===== src/rtl/io_controller_if.sv =====
// Bus bundle for io_controller: CPU-side load/store port, retire pulse and the
// UART transmit/receive handshakes.
interface io_controller_if;
  logic [7:0]  io_addr;
  logic        io_we;
  logic        io_re;
  logic [31:0] io_wdata;
  logic [31:0] io_rdata;
  logic        instr_retire;
  logic [7:0]  tx_data;
  logic        tx_valid;
  logic        tx_ready;
  logic [7:0]  rx_data;
  logic        rx_valid;
  logic        rx_ready;

  modport master (
    output io_addr, io_we, io_re, io_wdata, instr_retire, tx_ready, rx_data, rx_valid,
    input  io_rdata, tx_data, tx_valid, rx_ready
  );

  modport slave (
    input  io_addr, io_we, io_re, io_wdata, instr_retire, tx_ready, rx_data, rx_valid,
    output io_rdata, tx_data, tx_valid, rx_ready
  );
endinterface


===== src/rtl/io_controller.sv =====
// Memory-mapped IO block: one-entry UART TX/RX buffers, cycle and retired
// instruction counters, and a registered (M-stage) read port.
module io_controller #(
  parameter int CNT_W = 32
) (
  input  logic            clk,
  input  logic            rst,
  io_controller_if.slave  bus
);

  typedef enum logic { TX_EMPTY, TX_FULL } tx_state_e;
  typedef enum logic { RX_EMPTY, RX_FULL } rx_state_e;

  localparam logic [5:0] W_TX_CTRL   = 6'd0;
  localparam logic [5:0] W_RX_CTRL   = 6'd1;
  localparam logic [5:0] W_TX_DATA   = 6'd2;
  localparam logic [5:0] W_RX_DATA   = 6'd3;
  localparam logic [5:0] W_CYCLE_CNT = 6'd4;
  localparam logic [5:0] W_INSTR_CNT = 6'd5;
  localparam logic [5:0] W_CNT_RST   = 6'd6;

  tx_state_e          tx_state_q, tx_state_d;
  rx_state_e          rx_state_q, rx_state_d;
  logic [7:0]         tx_byte_q, tx_byte_d;
  logic [7:0]         rx_byte_q, rx_byte_d;
  logic [CNT_W-1:0]   cyc_q, cyc_d;
  logic [CNT_W-1:0]   ins_q, ins_d;
  logic [31:0]        rdata_q, rdata_d;
  logic [31:0]        rd_word;

  logic [5:0] word;
  logic       wr_tx, wr_cnt_rst, rd_rx_pop;
  logic       unused_bits;

  assign word        = bus.io_addr[7:2];
  assign wr_tx       = bus.io_we && (word == W_TX_DATA);
  assign wr_cnt_rst  = bus.io_we && (word == W_CNT_RST);
  assign rd_rx_pop   = bus.io_re && (word == W_RX_DATA);
  assign unused_bits = ^{bus.io_addr[1:0], bus.io_wdata[31:8]};

  // Read mux always reflects pre-update state so a same-cycle write cannot leak in.
  always_comb begin
    rd_word = '0;
    case (word)
      W_TX_CTRL:   rd_word = {31'd0, tx_state_q == TX_EMPTY};
      W_RX_CTRL:   rd_word = {31'd0, rx_state_q == RX_FULL};
      W_RX_DATA:   rd_word = {24'd0, rx_byte_q};
      W_CYCLE_CNT: rd_word = 32'(cyc_q);
      W_INSTR_CNT: rd_word = 32'(ins_q);
      default:     rd_word = '0;
    endcase
  end

  always_comb begin
    tx_state_d = tx_state_q;
    tx_byte_d  = tx_byte_q;
    rx_state_d = rx_state_q;
    rx_byte_d  = rx_byte_q;
    rdata_d    = bus.io_re ? rd_word : rdata_q;

    // A write landing while full (even on the handshake edge) is dropped.
    if (tx_state_q == TX_EMPTY) begin
      if (wr_tx) begin
        tx_state_d = TX_FULL;
        tx_byte_d  = bus.io_wdata[7:0];
      end
    end else if (bus.tx_ready) begin
      tx_state_d = TX_EMPTY;
    end

    if (rx_state_q == RX_EMPTY) begin
      if (bus.rx_valid) begin
        rx_state_d = RX_FULL;
        rx_byte_d  = bus.rx_data;
      end
    end else if (rd_rx_pop) begin
      rx_state_d = RX_EMPTY;
    end

    if (wr_cnt_rst) begin
      cyc_d = '0;
      ins_d = '0;
    end else begin
      cyc_d = cyc_q + CNT_W'(1);
      ins_d = ins_q + CNT_W'(bus.instr_retire);
    end
  end

  always_ff @(posedge clk) begin
    if (rst) begin
      tx_state_q <= TX_EMPTY;
      rx_state_q <= RX_EMPTY;
      tx_byte_q  <= '0;
      rx_byte_q  <= '0;
      cyc_q      <= '0;
      ins_q      <= '0;
      rdata_q    <= '0;
    end else begin
      tx_state_q <= tx_state_d;
      rx_state_q <= rx_state_d;
      tx_byte_q  <= tx_byte_d;
      rx_byte_q  <= rx_byte_d;
      cyc_q      <= cyc_d;
      ins_q      <= ins_d;
      rdata_q    <= rdata_d;
    end
  end

  assign bus.io_rdata = rdata_q;
  assign bus.tx_valid = (tx_state_q == TX_FULL);
  assign bus.tx_data  = tx_byte_q;
  assign bus.rx_ready = (rx_state_q == RX_EMPTY);

endmodule


===== src/flat_wrapper.sv =====
// flat-port wrapper written by rule: the top's interface ports become plain ports
module io_controller_flat 
#(
  parameter int CNT_W = 32
)
  (clk, rst, bus_io_addr, bus_io_we, bus_io_re, bus_io_wdata, bus_instr_retire, bus_tx_ready, bus_rx_data, bus_rx_valid, bus_io_rdata, bus_tx_data, bus_tx_valid, bus_rx_ready);
  io_controller_if bus_i ();
  input  logic clk;
  input  logic rst;
  input wire logic [$bits(bus_i.io_addr)-1:0] bus_io_addr;
  input wire logic [$bits(bus_i.io_we)-1:0] bus_io_we;
  input wire logic [$bits(bus_i.io_re)-1:0] bus_io_re;
  input wire logic [$bits(bus_i.io_wdata)-1:0] bus_io_wdata;
  input wire logic [$bits(bus_i.instr_retire)-1:0] bus_instr_retire;
  input wire logic [$bits(bus_i.tx_ready)-1:0] bus_tx_ready;
  input wire logic [$bits(bus_i.rx_data)-1:0] bus_rx_data;
  input wire logic [$bits(bus_i.rx_valid)-1:0] bus_rx_valid;
  output wire logic [$bits(bus_i.io_rdata)-1:0] bus_io_rdata;
  output wire logic [$bits(bus_i.tx_data)-1:0] bus_tx_data;
  output wire logic [$bits(bus_i.tx_valid)-1:0] bus_tx_valid;
  output wire logic [$bits(bus_i.rx_ready)-1:0] bus_rx_ready;
  assign bus_i.io_addr = bus_io_addr;
  assign bus_i.io_we = bus_io_we;
  assign bus_i.io_re = bus_io_re;
  assign bus_i.io_wdata = bus_io_wdata;
  assign bus_i.instr_retire = bus_instr_retire;
  assign bus_i.tx_ready = bus_tx_ready;
  assign bus_i.rx_data = bus_rx_data;
  assign bus_i.rx_valid = bus_rx_valid;
  assign bus_io_rdata = bus_i.io_rdata;
  assign bus_tx_data = bus_i.tx_data;
  assign bus_tx_valid = bus_i.tx_valid;
  assign bus_rx_ready = bus_i.rx_ready;
  io_controller #(.CNT_W(CNT_W)) u_core (.clk(clk), .rst(rst), .bus(bus_i));
endmodule

===== config.mk =====
export PLATFORM = asap7
export DESIGN_NAME = io_controller_flat
export DESIGN_NICKNAME = d
export VERILOG_FILES = /design/src/rtl/io_controller_if.sv /design/src/rtl/io_controller.sv /design/src/flat_wrapper.sv
export SDC_FILE = /design/constraint.sdc
export NUM_CORES = 1
export LEC_CHECK = 0
export ABC_CLOCK_PERIOD_IN_PS = 840
export BUFFER_PORTS_ARGS = -buffer_cell BUFx2_ASAP7_75t_R
export CORE_AREA = 1 1 13.2 13.4
export CORNER = WC
export DETAILED_ROUTE_END_ITERATION = 12
export DIE_AREA = 0 0 14.2 14.4
export GPL_TIMING_DRIVEN = 0
export PLACE_DENSITY = 0.78
export SYNTH_ARGS = -nofsm -noshare
export SYNTH_HDL_FRONTEND = slang
export SYNTH_SLANG_ARGS = --single-unit

===== constraint.sdc =====
# times in ps, capacitances in fF
create_clock -name clk -period 840 [get_ports clk]
set_input_delay 126 -clock clk [delete_from_list [all_inputs] [get_ports clk]]
set_output_delay 126 -clock clk [all_outputs]
set_load 5 [all_outputs]

==> results.rst, run 1 <==
.. list-table::
   :header-rows: 1

   * - Metric
     - Value
   * - Buffer levels on the longest clock path
     - 2
   * - Total of endpoints with negative setup slack in the final report
     - 0
   * - Final weighted congestion of routability-driven global placement
     - 0.587
   * - Aggregate negative setup slack
     - 0 ps
   * - Status
     - finished clean
   * - Wire length reported by the detailed router
     - 1630 um
   * - FP Rows
     - 45
   * - Largest area contributor in the netlist
     - DFFHQNx1
   * - Via density per instance
     - 7.36
   * - Die area
     - 204 um^2
   * - Cell leakage power
     - 1180 nW
   * - Max Clock Freq
     - 1940 MHz
   * - Total instance count after detailed placement
     - 753
   * - Net count after synthesis
     - 649
   * - Data arrival time of the critical path
     - 613 ps
   * - Clock latency on the worst-skew pair
     - 123 ps
   * - Buffer count from post-CTS setup fixing
     - 0
   * - Largest voltage drop on the vdd net
     - 1120 uV
   * - Root buffer selected by CTS
     - BUFx4
   * - Final critical-path share of the clock period
     - 61.4%
   * - H-tree level count
     - 4
   * - Residual antenna-violating net count after detailed routing
     - 0
   * - Gate count of the mapped netlist
     - 594
   * - Number of buffer cells added on primary ports
     - 69
   * - Cells taking the most area after synthesis
     - DFFHQNx1 (42%), OA22x2 (5.5%), BUFx2 (5.0%), OA211x2 (4.7%), OR3x1 (4.0%)
   * - Kind of path behind the tightest hold check
     - in2reg
   * - Final #Nets
     - 737
   * - Cts hold-fix bufs
     - 0
   * - Sequential share of the synthesized area
     - 41.5%
   * - Area share of the largest cell type after synthesis
     - 41.5%
   * - Number of hold-slack violations in the final timing report
     - 0
   * - Power density over the cells
     - 3270 nW/um^2
   * - CP startpoint kind
     - flip-flop
   * - Endpoint kind of the worst setup timing path
     - flip-flop
   * - Vertical extent of the die
     - 14.4 um
   * - Clock tree sinks
     - 114
   * - CTS clk-pin slew, worst paths
     - 21 ps
   * - Final hold slack
     - 44.6 ps
   * - Critical path peak fanout
     - 10
   * - Cts bufs inserted
     - 17
   * - Register cell area after layout
     - 33.2 um^2
   * - Max capacitance violation total
     - 0
   * - Area of the core
     - 148 um^2
   * - Overall track demand over capacity in global routing
     - 9.83%
   * - Overall via count from detail_route
     - 5772
   * - Effective utilization at floorplan
     - 54.2%
   * - Count of boundary I/O pins
     - 97
   * - Netlist area before placement
     - 80.1 um^2
   * - Critical-path cell with the highest stage delay
     - DFFHQNx1
   * - Layout-stage area growth over the synthesis result
     - 16.2%
   * - Placed wire-length estimate after detailed placement
     - 1190 um
   * - Primary flip-flop cell chosen by synthesis mapping
     - DFFHQNx1
   * - Number of synthesized register bits
     - 114
   * - Count of cell types in the netlist
     - 31
   * - Iter 0 DRT Violations
     - 169
   * - Max incr delay on CP
     - 110 ps
   * - Number of DRC violations after detailed routing
     - 0
   * - Syn avg cell area
     - 0.135 um^2
   * - Detailed-route wire length per cell
     - 2.08 um
   * - Area used by multi-input combinational logic
     - 40.0 um^2
   * - Clock period minus worst slack
     - 516 ps
   * - # fillers
     - 753
   * - Die outline width
     - 14.2 um
   * - Max-slew violation count
     - 0
   * - Via count of the first global-routing pass
     - 5247
   * - Number of gates resized after CTS
     - 0
   * - First-pass GRT wire length
     - 2560 um
   * - Count of TritonRoute iterations in the first routing pass
     - 3
   * - TritonCTS clock tree
     - built
   * - Worst max-slew margin expressed relative to the limit
     - 55.8%
   * - Largest net degree at the start of global routing
     - 17
   * - Antenna Cells
     - 0
   * - Worst setup path category
     - reg2reg
   * - Max Clock Skew
     - 7.80 ps
   * - GRT Residual Overflow
     - 0
   * - Sequence of cells on the critical path
     - OR4x1 -> BUFx6f -> OR3x1 -> BUFx6f -> OR4x1 -> BUFx6f -> OR4x1 -> AOI21x1
   * - Async set-or-reset flop fraction in the synthesized netlist
     - 0%
   * - Crit path required time
     - 937 ps
   * - Final Non-Filler Cells
     - 784
   * - Most instantiated library cell after synthesis
     - DFFHQNx1
   * - Number of synthesis warnings
     - 1
   * - Leading cell types by count after synthesis
     - DFFHQNx1 (114), BUFx2 (55), INVx1 (55), OR3x1 (37), NAND2x1 (36)
   * - Actual transition at the worst max-transition pin
     - 141 ps
   * - Fraction of final layout cells with drive strength greater than 1
     - 41.6%
   * - Setup repair after global routing missed its margin
     - false
-- area by class of cell --
type,count,share of cell area [%]
plain buffers,58,4.78
clock buffers,25,5.25
clock inverters,6,0.470
inverters,55,2.59
multi-input cells,367,43.0
flip-flops and latches,114,35.7
well taps,90,2.82
repair buffers,69,5.41
-- sequential cells by signal (all words and copies together) (netlist names) --
| signal | flops |
|---|---|
| u_core.bus.tx_data | 8 |
| u_core.bus.tx_valid | 1 |
| u_core.cyc_q | 32 |
| u_core.bus.io_rdata | 32 |
| u_core.rx_state_q | 1 |
| u_core.rx_byte_q | 8 |
| u_core.ins_q | 32 |
-- worst paths after layout --
| check | to | slack, ps | startpoint | cells past startpoint |
|---|---|---|---|---|
| max | u_core.cyc_q[29]$_SDFF_PP0_ | 324 | u_core.cyc_q[0]$_SDFF_PP0_ | 8 |
| min | u_core.bus.tx_valid$_SDFF_PP0_ | 45 | bus_tx_ready | 3 |
| min reg2reg | u_core.cyc_q[29]$_SDFF_PP0_ | 90 | u_core.cyc_q[29]$_SDFF_PP0_ | 1 |
| max reg2reg | u_core.cyc_q[29]$_SDFF_PP0_ | 324 | u_core.cyc_q[0]$_SDFF_PP0_ | 8 |
-- cell families after synthesis --
family,after synthesis,share of synthesized area (%)
simple gates,196,23.0
compound gates,151,22.9
flops,114,41.5
buf+inv,113,8.56
xor+xnor,20,4.01
-- report_power, final --
part           leakage [nW]  total [mW]  switching, mW  internal (mW)
registers               297       0.133        0.00254          0.130
logic                   777      0.0233         0.0127        0.00976
clock network           106       0.148         0.0522         0.0955
-- per-stage QoR --
stage / power (mW) / util [%] / instance area [um^2] / worst slack [ps]
2_1_floorplan: 0.154 / - / 80.1 / 355
3_3_place_gp: 0.160 / 59.4 / 87.7 / 333
3_5_place_dp: 0.160 / 59.4 / 87.7 / 332
4_1_cts: 0.305 / 63.0 / 93.0 / 327
5_1_grt: 0.311 / 63.0 / 93.0 / 317
6_report: 0.304 / 63.0 / 93.0 / 324
-- routing by layer --
layer  GRT usage, %  vias up  wire [um]
M1                -     2251          -
M2             23.4     3146        654
M3             18.9      331        773
M4             2.87       44        165
M5             2.94        0         36
M6                0        0          0
M7                0        -          0
-- cell usage in the layout (no fill, tap or decap), drive strengths merged --
cell,Yosys,routed
OA21,8,8
OA22,30,30
NOR3,4,4
AOI211,10,10
XOR2,15,15
AOI21,27,27
AND4,2,2
BUF,58,152
XNOR2,5,5
INV,55,61
AND2,21,21
OR4,28,28
OR2,16,16
NOR2,8,8
OA211,32,32
NAND3,1,1
AO21,27,27
OAI21,14,14
AND5,2,2
OR5,10,10
DFFHQN,114,114
OR3,38,38
AND3,30,30
NAND2,36,36
OAI22,2,2
AOI221,1,1
-- critical path, delay by kind of cell (launching register included) --
family	cells	cell delay, ps
DFF	1	110
AOI/OAI and AO/OA	1	21
and+or+nand+nor	4	249
buffers and inverters	3	106
Note: power is estimated with default switching activity, not from simulation.
==> run 2, diff against run 1 <==
Settings changed: ABC_AREA from default to 1, ABC_CLOCK_PERIOD_IN_PS 840 to 450, CORE_AREA 1 1 13.2 13.4 to 1 1 14.8 15, DIE_AREA 0 0 14.2 14.4 to 0 0 15.8 16, PLACE_DENSITY 0.78 to 0.77.
Clock period 840 ps to 450 ps, I/O delays scaled along.
==> results.rst, run 2 <==
.. list-table::
   :header-rows: 1

   * - Metric
     - Value
   * - Max incr delay on CP
     - 107 ps
   * - Count of cell types in the netlist
     - 30
   * - Primary flip-flop cell chosen by synthesis mapping
     - DFFHQNx1
   * - Total of endpoints with negative setup slack in the final report
     - 0
   * - GRT Residual Overflow
     - 0
   * - Effective utilization at floorplan
     - 52.1%
   * - Root buffer selected by CTS
     - BUFx4
   * - Gate count of the mapped netlist
     - 835
   * - Count of boundary I/O pins
     - 97
   * - CP top delay family
     - simple AND/OR/NAND/NOR gates
   * - Syn avg cell area
     - 0.118 um^2
   * - Slack of the worst reg-to-reg path
     - 60 ps
   * - Placed wire-length estimate after detailed placement
     - 1540 um
   * - Endpoint kind of the worst setup timing path
     - flip-flop
   * - Die outline width
     - 15.8 um
   * - Number of synthesized register bits
     - 114
   * - Critical path peak fanout
     - 4
   * - Cells taking the most area after synthesis
     - DFFHQNx1 (34%), NOR2x1 (15%), NAND2x1 (9.6%), OA21x2 (6.6%), AOI21x1 (5.1%)
   * - H-tree level count
     - 4
   * - Power density over the cells
     - 5370 nW/um^2
   * - Count of TritonRoute iterations in the first routing pass
     - 3
   * - Worst max-slew margin expressed relative to the limit
     - 53.2%
   * - Max Clock Freq
     - 2560 MHz
   * - Final #Nets
     - 988
   * - Iter 0 DRT Violations
     - 112
   * - Data arrival time of the critical path
     - 490 ps
   * - Antenna Cells
     - 0
   * - Status
     - finished clean
   * - Largest area contributor in the netlist
     - DFFHQNx1
   * - Max-slew violation count
     - 0
   * - Overall via count from detail_route
     - 6867
   * - Leading cell types by count after synthesis
     - NOR2x1 (170), DFFHQNx1 (114), INVx1 (113), NAND2x1 (108), OA21x2 (64)
   * - Detailed-route wire length per cell
     - 1.86 um
   * - Aggregate negative setup slack
     - 0 ps
   * - Wire length reported by the detailed router
     - 1950 um
   * - Final weighted congestion of routability-driven global placement
     - 0.578
   * - Number of DRC violations after detailed routing
     - 0
   * - Sequential share of the synthesized area
     - 33.7%
   * - Net count after synthesis
     - 890
   * - Worst setup path category
     - reg2reg
   * - Max Clock Skew
     - 8.36 ps
   * - Via density per instance
     - 6.55
   * - Setup repair after global routing missed its margin
     - false
   * - Layout-stage area growth over the synthesis result
     - 15.0%
   * - Post-layout total power
     - 0.610 mW
   * - Clock tree sinks
     - 114
   * - Async set-or-reset flop fraction in the synthesized netlist
     - 0%
   * - Commonest non-fill, non-tap cells in the layout
     - NOR2x1 (170), DFFHQNx1 (114), INVx1 (113), NAND2x1 (108), BUFx2 (106)
   * - Number of buffer cells added on primary ports
     - 69
   * - Number of synthesis warnings
     - 1
   * - Area of the core
     - 190 um^2
   * - Most instantiated library cell after synthesis
     - NOR2x1
   * - CP startpoint kind
     - flip-flop
   * - Most common cell after layout, fill and taps aside
     - NOR2x1
   * - Vertical extent of the die
     - 16 um
   * - Crit path required time
     - 550 ps
   * - Overall track demand over capacity in global routing
     - 9.65%
   * - Area share of the largest cell type after synthesis
     - 33.7%
   * - Final critical-path share of the clock period
     - 86.7%
   * - Wire length on M4
     - 124 um
   * - Clock latency on the worst-skew pair
     - 123 ps
   * - Kind of path behind the tightest hold check
     - in2reg
   * - Final Non-Filler Cells
     - 1048
   * - Cts bufs inserted
     - 17
   * - Critical-path cell with the highest stage delay
     - DFFHQNx1
   * - Total instance count after detailed placement
     - 1006
   * - Buffers and inverters on the worst path
     - 0
   * - Via count of the first global-routing pass
     - 6530
   * - Largest net degree at the start of global routing
     - 17
   * - Netlist area before placement
     - 98.8 um^2
   * - Cell leakage power
     - 1340 nW
   * - Fraction of final layout cells with drive strength greater than 1
     - 30.9%
   * - FP Rows
     - 51
   * - Buffer levels on the longest clock path
     - 2
   * - Length of routed M3 wiring
     - 976 um
   * - TritonCTS clock tree
     - built
   * - Clock period minus worst slack
     - 390 ps
   * - Residual antenna-violating net count after detailed routing
     - 0
   * - First-pass GRT wire length
     - 3110 um
   * - Buffer count from post-CTS setup fixing
     - 0
   * - Sequence of cells on the critical path
     - NOR2x1 -> NAND2x1 -> NOR2x1 -> NAND2x1 -> NOR2x2 -> AND2x2 -> NOR2x2
   * - CTS clk-pin slew, worst paths
     - 21 ps
   * - Routed length on M2
     - 761 um
   * - Die area
     - 253 um^2
   * - Largest voltage drop on the vdd net
     - 2120 uV
   * - Number of hold-slack violations in the final timing report
     - 0
   * - Max capacitance violation total
     - 0
   * - Actual transition at the worst max-transition pin
     - 150 ps
[run 2: final timing paths]
kind	start	endpoint	depth (start not counted)
worst max-delay path	u_core.cyc_q[21]$_SDFF_PP0_	u_core.cyc_q[31]$_SDFF_PP0_	7
worst min-delay path	bus_tx_ready	u_core.bus.tx_valid$_SDFF_PP0_	4
worst max register to register	u_core.cyc_q[21]$_SDFF_PP0_	u_core.cyc_q[31]$_SDFF_PP0_	7
worst min register to register	u_core.cyc_q[24]$_SDFF_PP0_	u_core.cyc_q[24]$_SDFF_PP0_	1
[run 2: cell families after synthesis]
| kind of cell | share of synthesized area [%] |
|---|---|
| and+or+nand+nor | 36.0 |
| AOI/OAI and AO/OA | 20.4 |
| buffers and inverters | 8.43 |
| DFF | 33.7 |
| xor gates and xnor gates | 1.46 |
[run 2: final cells by class]
class	instances	area [um^2]
repair buffers	79	5.76
inverters	117	5.19
plain buffers	36	3.13
clock buffers	29	5.85
well taps	102	2.97
clock inverters	3	0.219
flip-flops and latches	114	33.2
multi-input cells	568	57.2
fillers	1040	76.0
[run 2: per-stage QoR]
stage / hold WS (ps) / setup slack, ps / instance area [um^2] / util (%)
2_1_floorplan: 84.6 / 75.8 / 98.8 / -
3_3_place_gp: 96.9 / 54.7 / 107 / 56.3
3_5_place_dp: 99.0 / 51.5 / 107 / 56.3
4_1_cts: 4.59 / 60.9 / 114 / 59.9
5_1_grt: 1.12 / 45.2 / 114 / 59.9
6_report: 7.78 / 60.0 / 114 / 59.9
[run 2: per-layer routing]
layer,vias to the layer above,GRT usage [%],share of wire (%)
M7,-,0,0
M6,0,0,0
M5,0,3.61,4.3
M4,95,1.79,6.4
M3,294,19.8,50
M2,3673,21.7,39
M1,2805,-,-
[run 2: what timing repair did]
| action | 4_1_cts | 5_1_grt |
|---|---|---|
| hold endpoints to repair | 10 | 0 |
| resized for setup | 0 | 0 |
| hold buffers | 10 | 0 |
[run 2: report_power, final]
part           total [mW]  switching [mW]  internal, mW  leakage [nW]
combinational      0.0520          0.0284        0.0227           924
clock               0.311          0.0987         0.212           124
sequential          0.246         0.00335         0.243           296
total               0.610           0.130         0.478          1340
[run 2: worst min-delay path, cell delays in order]
cell and delay, ps:
BUFx2 20, BUFx2 23, OR2x2 25, AOI21x1 13
==> run 3, diff against run 2 <==
Settings changed: ABC_AREA 1 to 0, BUFFER_PORTS_ARGS -buffer_cell BUFx2_ASAP7_75t_R to -buffer_cell BUFx3_ASAP7_75t_R, CORE_AREA 1 1 14.8 15 to 1 1 13.6 13.8, DIE_AREA 0 0 15.8 16 to 0 0 14.6 14.8.
==> results.rst, run 3 (same netlist as run 1, synthesis figures left out) <==
.. list-table::
   :header-rows: 1

   * - Metric
     - Value
   * - Status
     - finished clean
   * - Register cell area after layout
     - 33.2 um^2
   * - Area used by multi-input combinational logic
     - 40.4 um^2
   * - Detailed-route wire length per cell
     - 2.08 um
   * - Aggregate negative setup slack
     - 0 ps
   * - Utilization after layout
     - 62.0%
   * - Commonest non-fill, non-tap cells in the layout
     - DFFHQNx1 (114), BUFx2 (98), BUFx3 (72), INVx1 (55), NAND2x1 (36)
   * - Critical path peak fanout
     - 4
   * - Layout-stage area growth over the synthesis result
     - 23.2%
   * - Die area
     - 216 um^2
   * - H-tree level count
     - 4
   * - Largest net degree at the start of global routing
     - 17
   * - CP top delay family
     - simple AND/OR/NAND/NOR gates
   * - Setup repair after global routing missed its margin
     - true
   * - Worst path most repeated cell
     - OR5x1
   * - Max-slew violation count
     - 0
   * - Overall track demand over capacity in global routing
     - 10.0%
   * - First-pass GRT wire length
     - 2740 um
   * - Kind of path behind the tightest hold check
     - in2reg
   * - Final worst slack
     - 1.25 ps
   * - Total of endpoints with negative setup slack in the final report
     - 0
   * - Via density per instance
     - 7.29
   * - Wire length reported by the detailed router
     - 1740 um
   * - Via count of the first global-routing pass
     - 5577
   * - Residual antenna-violating net count after detailed routing
     - 0
   * - Max incr delay on CP
     - 82 ps
   * - Final critical-path share of the clock period
     - 99.7%
   * - Max Clock Freq
     - 2230 MHz
   * - Max Clock Skew
     - 7.68 ps
   * - Number of hold-slack violations in the final timing report
     - 0
   * - Clock tree sinks
     - 114
   * - Clock period minus worst slack
     - 449 ps
   * - Vertical extent of the die
     - 14.8 um
   * - # fillers
     - 739
   * - Post-layout total power
     - 0.594 mW
   * - Iter 0 DRT Violations
     - 197
   * - Buffers and inverters on the worst path
     - 1
   * - Count of TritonRoute iterations in the first routing pass
     - 4
   * - Critical-path cell with the highest stage delay
     - DFFHQNx1
   * - Worst max-slew margin expressed relative to the limit
     - 56.3%
   * - TritonCTS clock tree
     - built
   * - Root buffer selected by CTS
     - BUFx4
   * - Max capacitance violation total
     - 0
   * - Data arrival time of the critical path
     - 548 ps
   * - FP Rows
     - 47
   * - CTS clk-pin slew, worst paths
     - 20 ps
   * - Actual transition at the worst max-transition pin
     - 140 ps
   * - Setup Slack @ Placement
     - -60.5 ps
   * - Largest voltage drop on the vdd net
     - 2160 uV
   * - Power density over the cells
     - 6030 nW/um^2
   * - Number of buffer cells added on primary ports
     - 69
   * - Final weighted congestion of routability-driven global placement
     - 0.575
   * - Fraction of final layout cells with drive strength greater than 1
     - 45.9%
   * - Area of the core
     - 159 um^2
   * - Placed wire-length estimate after detailed placement
     - 1230 um
   * - GRT Residual Overflow
     - 0
   * - Effective utilization at floorplan
     - 50.4%
   * - Overall via count from detail_route
     - 6083
   * - Final #Nets
     - 783
   * - Sequence of cells on the critical path
     - OR5x1 -> BUFx3 -> OR4x1 -> OR5x1 -> XOR2x2 -> AND2x2
   * - Final hold slack
     - 8.33 ps
   * - Buffer levels on the longest clock path
     - 2
   * - Worst setup path category
     - reg2reg
   * - Cell leakage power
     - 1320 nW
   * - Die outline width
     - 14.6 um
   * - Cts bufs inserted
     - 17
   * - Crit path required time
     - 550 ps
   * - Number of DRC violations after detailed routing
     - 0
   * - Clock latency on the worst-skew pair
     - 122 ps
   * - Most common cell after layout, fill and taps aside
     - DFFHQNx1
   * - Count of boundary I/O pins
     - 97
   * - Endpoint kind of the worst setup timing path
     - flip-flop
   * - CP startpoint kind
     - flip-flop
   * - Antenna Cells
     - 0
-- run 3: per-layer routing --
layer	routed length (um)	part of all wire, %	track usage [%]	up-vias
M1	-	-	-	2344
M2	655	38	22.4	3271
M3	850	49	20.1	414
M4	178	10	2.86	54
M5	51	2.9	3.35	0
M6	0	0	0	0
M7	0	0	0	-
-- run 3: where the power goes --
| group | switching [mW] | internal [mW] | total (mW) |
|---|---|---|---|
| registers | 0.00370 | 0.243 | 0.247 |
| clock network | 0.0966 | 0.202 | 0.298 |
| logic | 0.0255 | 0.0220 | 0.0484 |
| total | 0.126 | 0.467 | 0.594 |
-- run 3: area by class of cell --
class	count	area share, %
clock buffers	28	5.63
repair buffers	119	10.1
plain buffers	54	4.10
flip-flops and latches	114	33.7
inverters	55	2.44
well taps	94	2.78
clock inverters	4	0.296
multi-input cells	367	40.9
-- run 3: what timing repair did --
item / in CTS / in global routing
hold buffers: 2 / 2
setup buffers: 33 / 13
endpoints found under the setup margin: 22 / 17
hold endpoints to repair: 4 / 2
resized for setup: 3 / 3
pin swaps: 10 / 9
-- run 3: through the flow --
stage | cells | area [um^2]
5_1_grt | 835 | 98.6
3_3_place_gp | 757 | 88.9
3_5_place_dp | 757 | 88.9
2_1_floorplan | 594 | 80.1
4_1_cts | 822 | 97.5
6_report | 835 | 98.6
-- run 3: worst reg2reg max path: stages (launching register included) --
cell and delay [ps]:
DFFHQNx1 82, OR5x1 78, BUFx3 35, OR4x1 72, OR5x1 79, XOR2x2 53, AND2x2 28
-- run 3: final timing paths --
check / slack (ps) / startpoint / endpoint / cells past startpoint
setup / recovery: 1 / u_core.ins_q[11]$_SDFF_PP0_ / u_core.ins_q[25]$_SDFF_PP0_ / 6
hold / removal: 8 / rst / u_core.bus.io_rdata[8]$_SDFFE_PP0P_ / 3
setup reg to reg: 1 / u_core.ins_q[11]$_SDFF_PP0_ / u_core.ins_q[25]$_SDFF_PP0_ / 6
hold reg to reg: 87 / u_core.cyc_q[29]$_SDFF_PP0_ / u_core.cyc_q[29]$_SDFF_PP0_ / 1
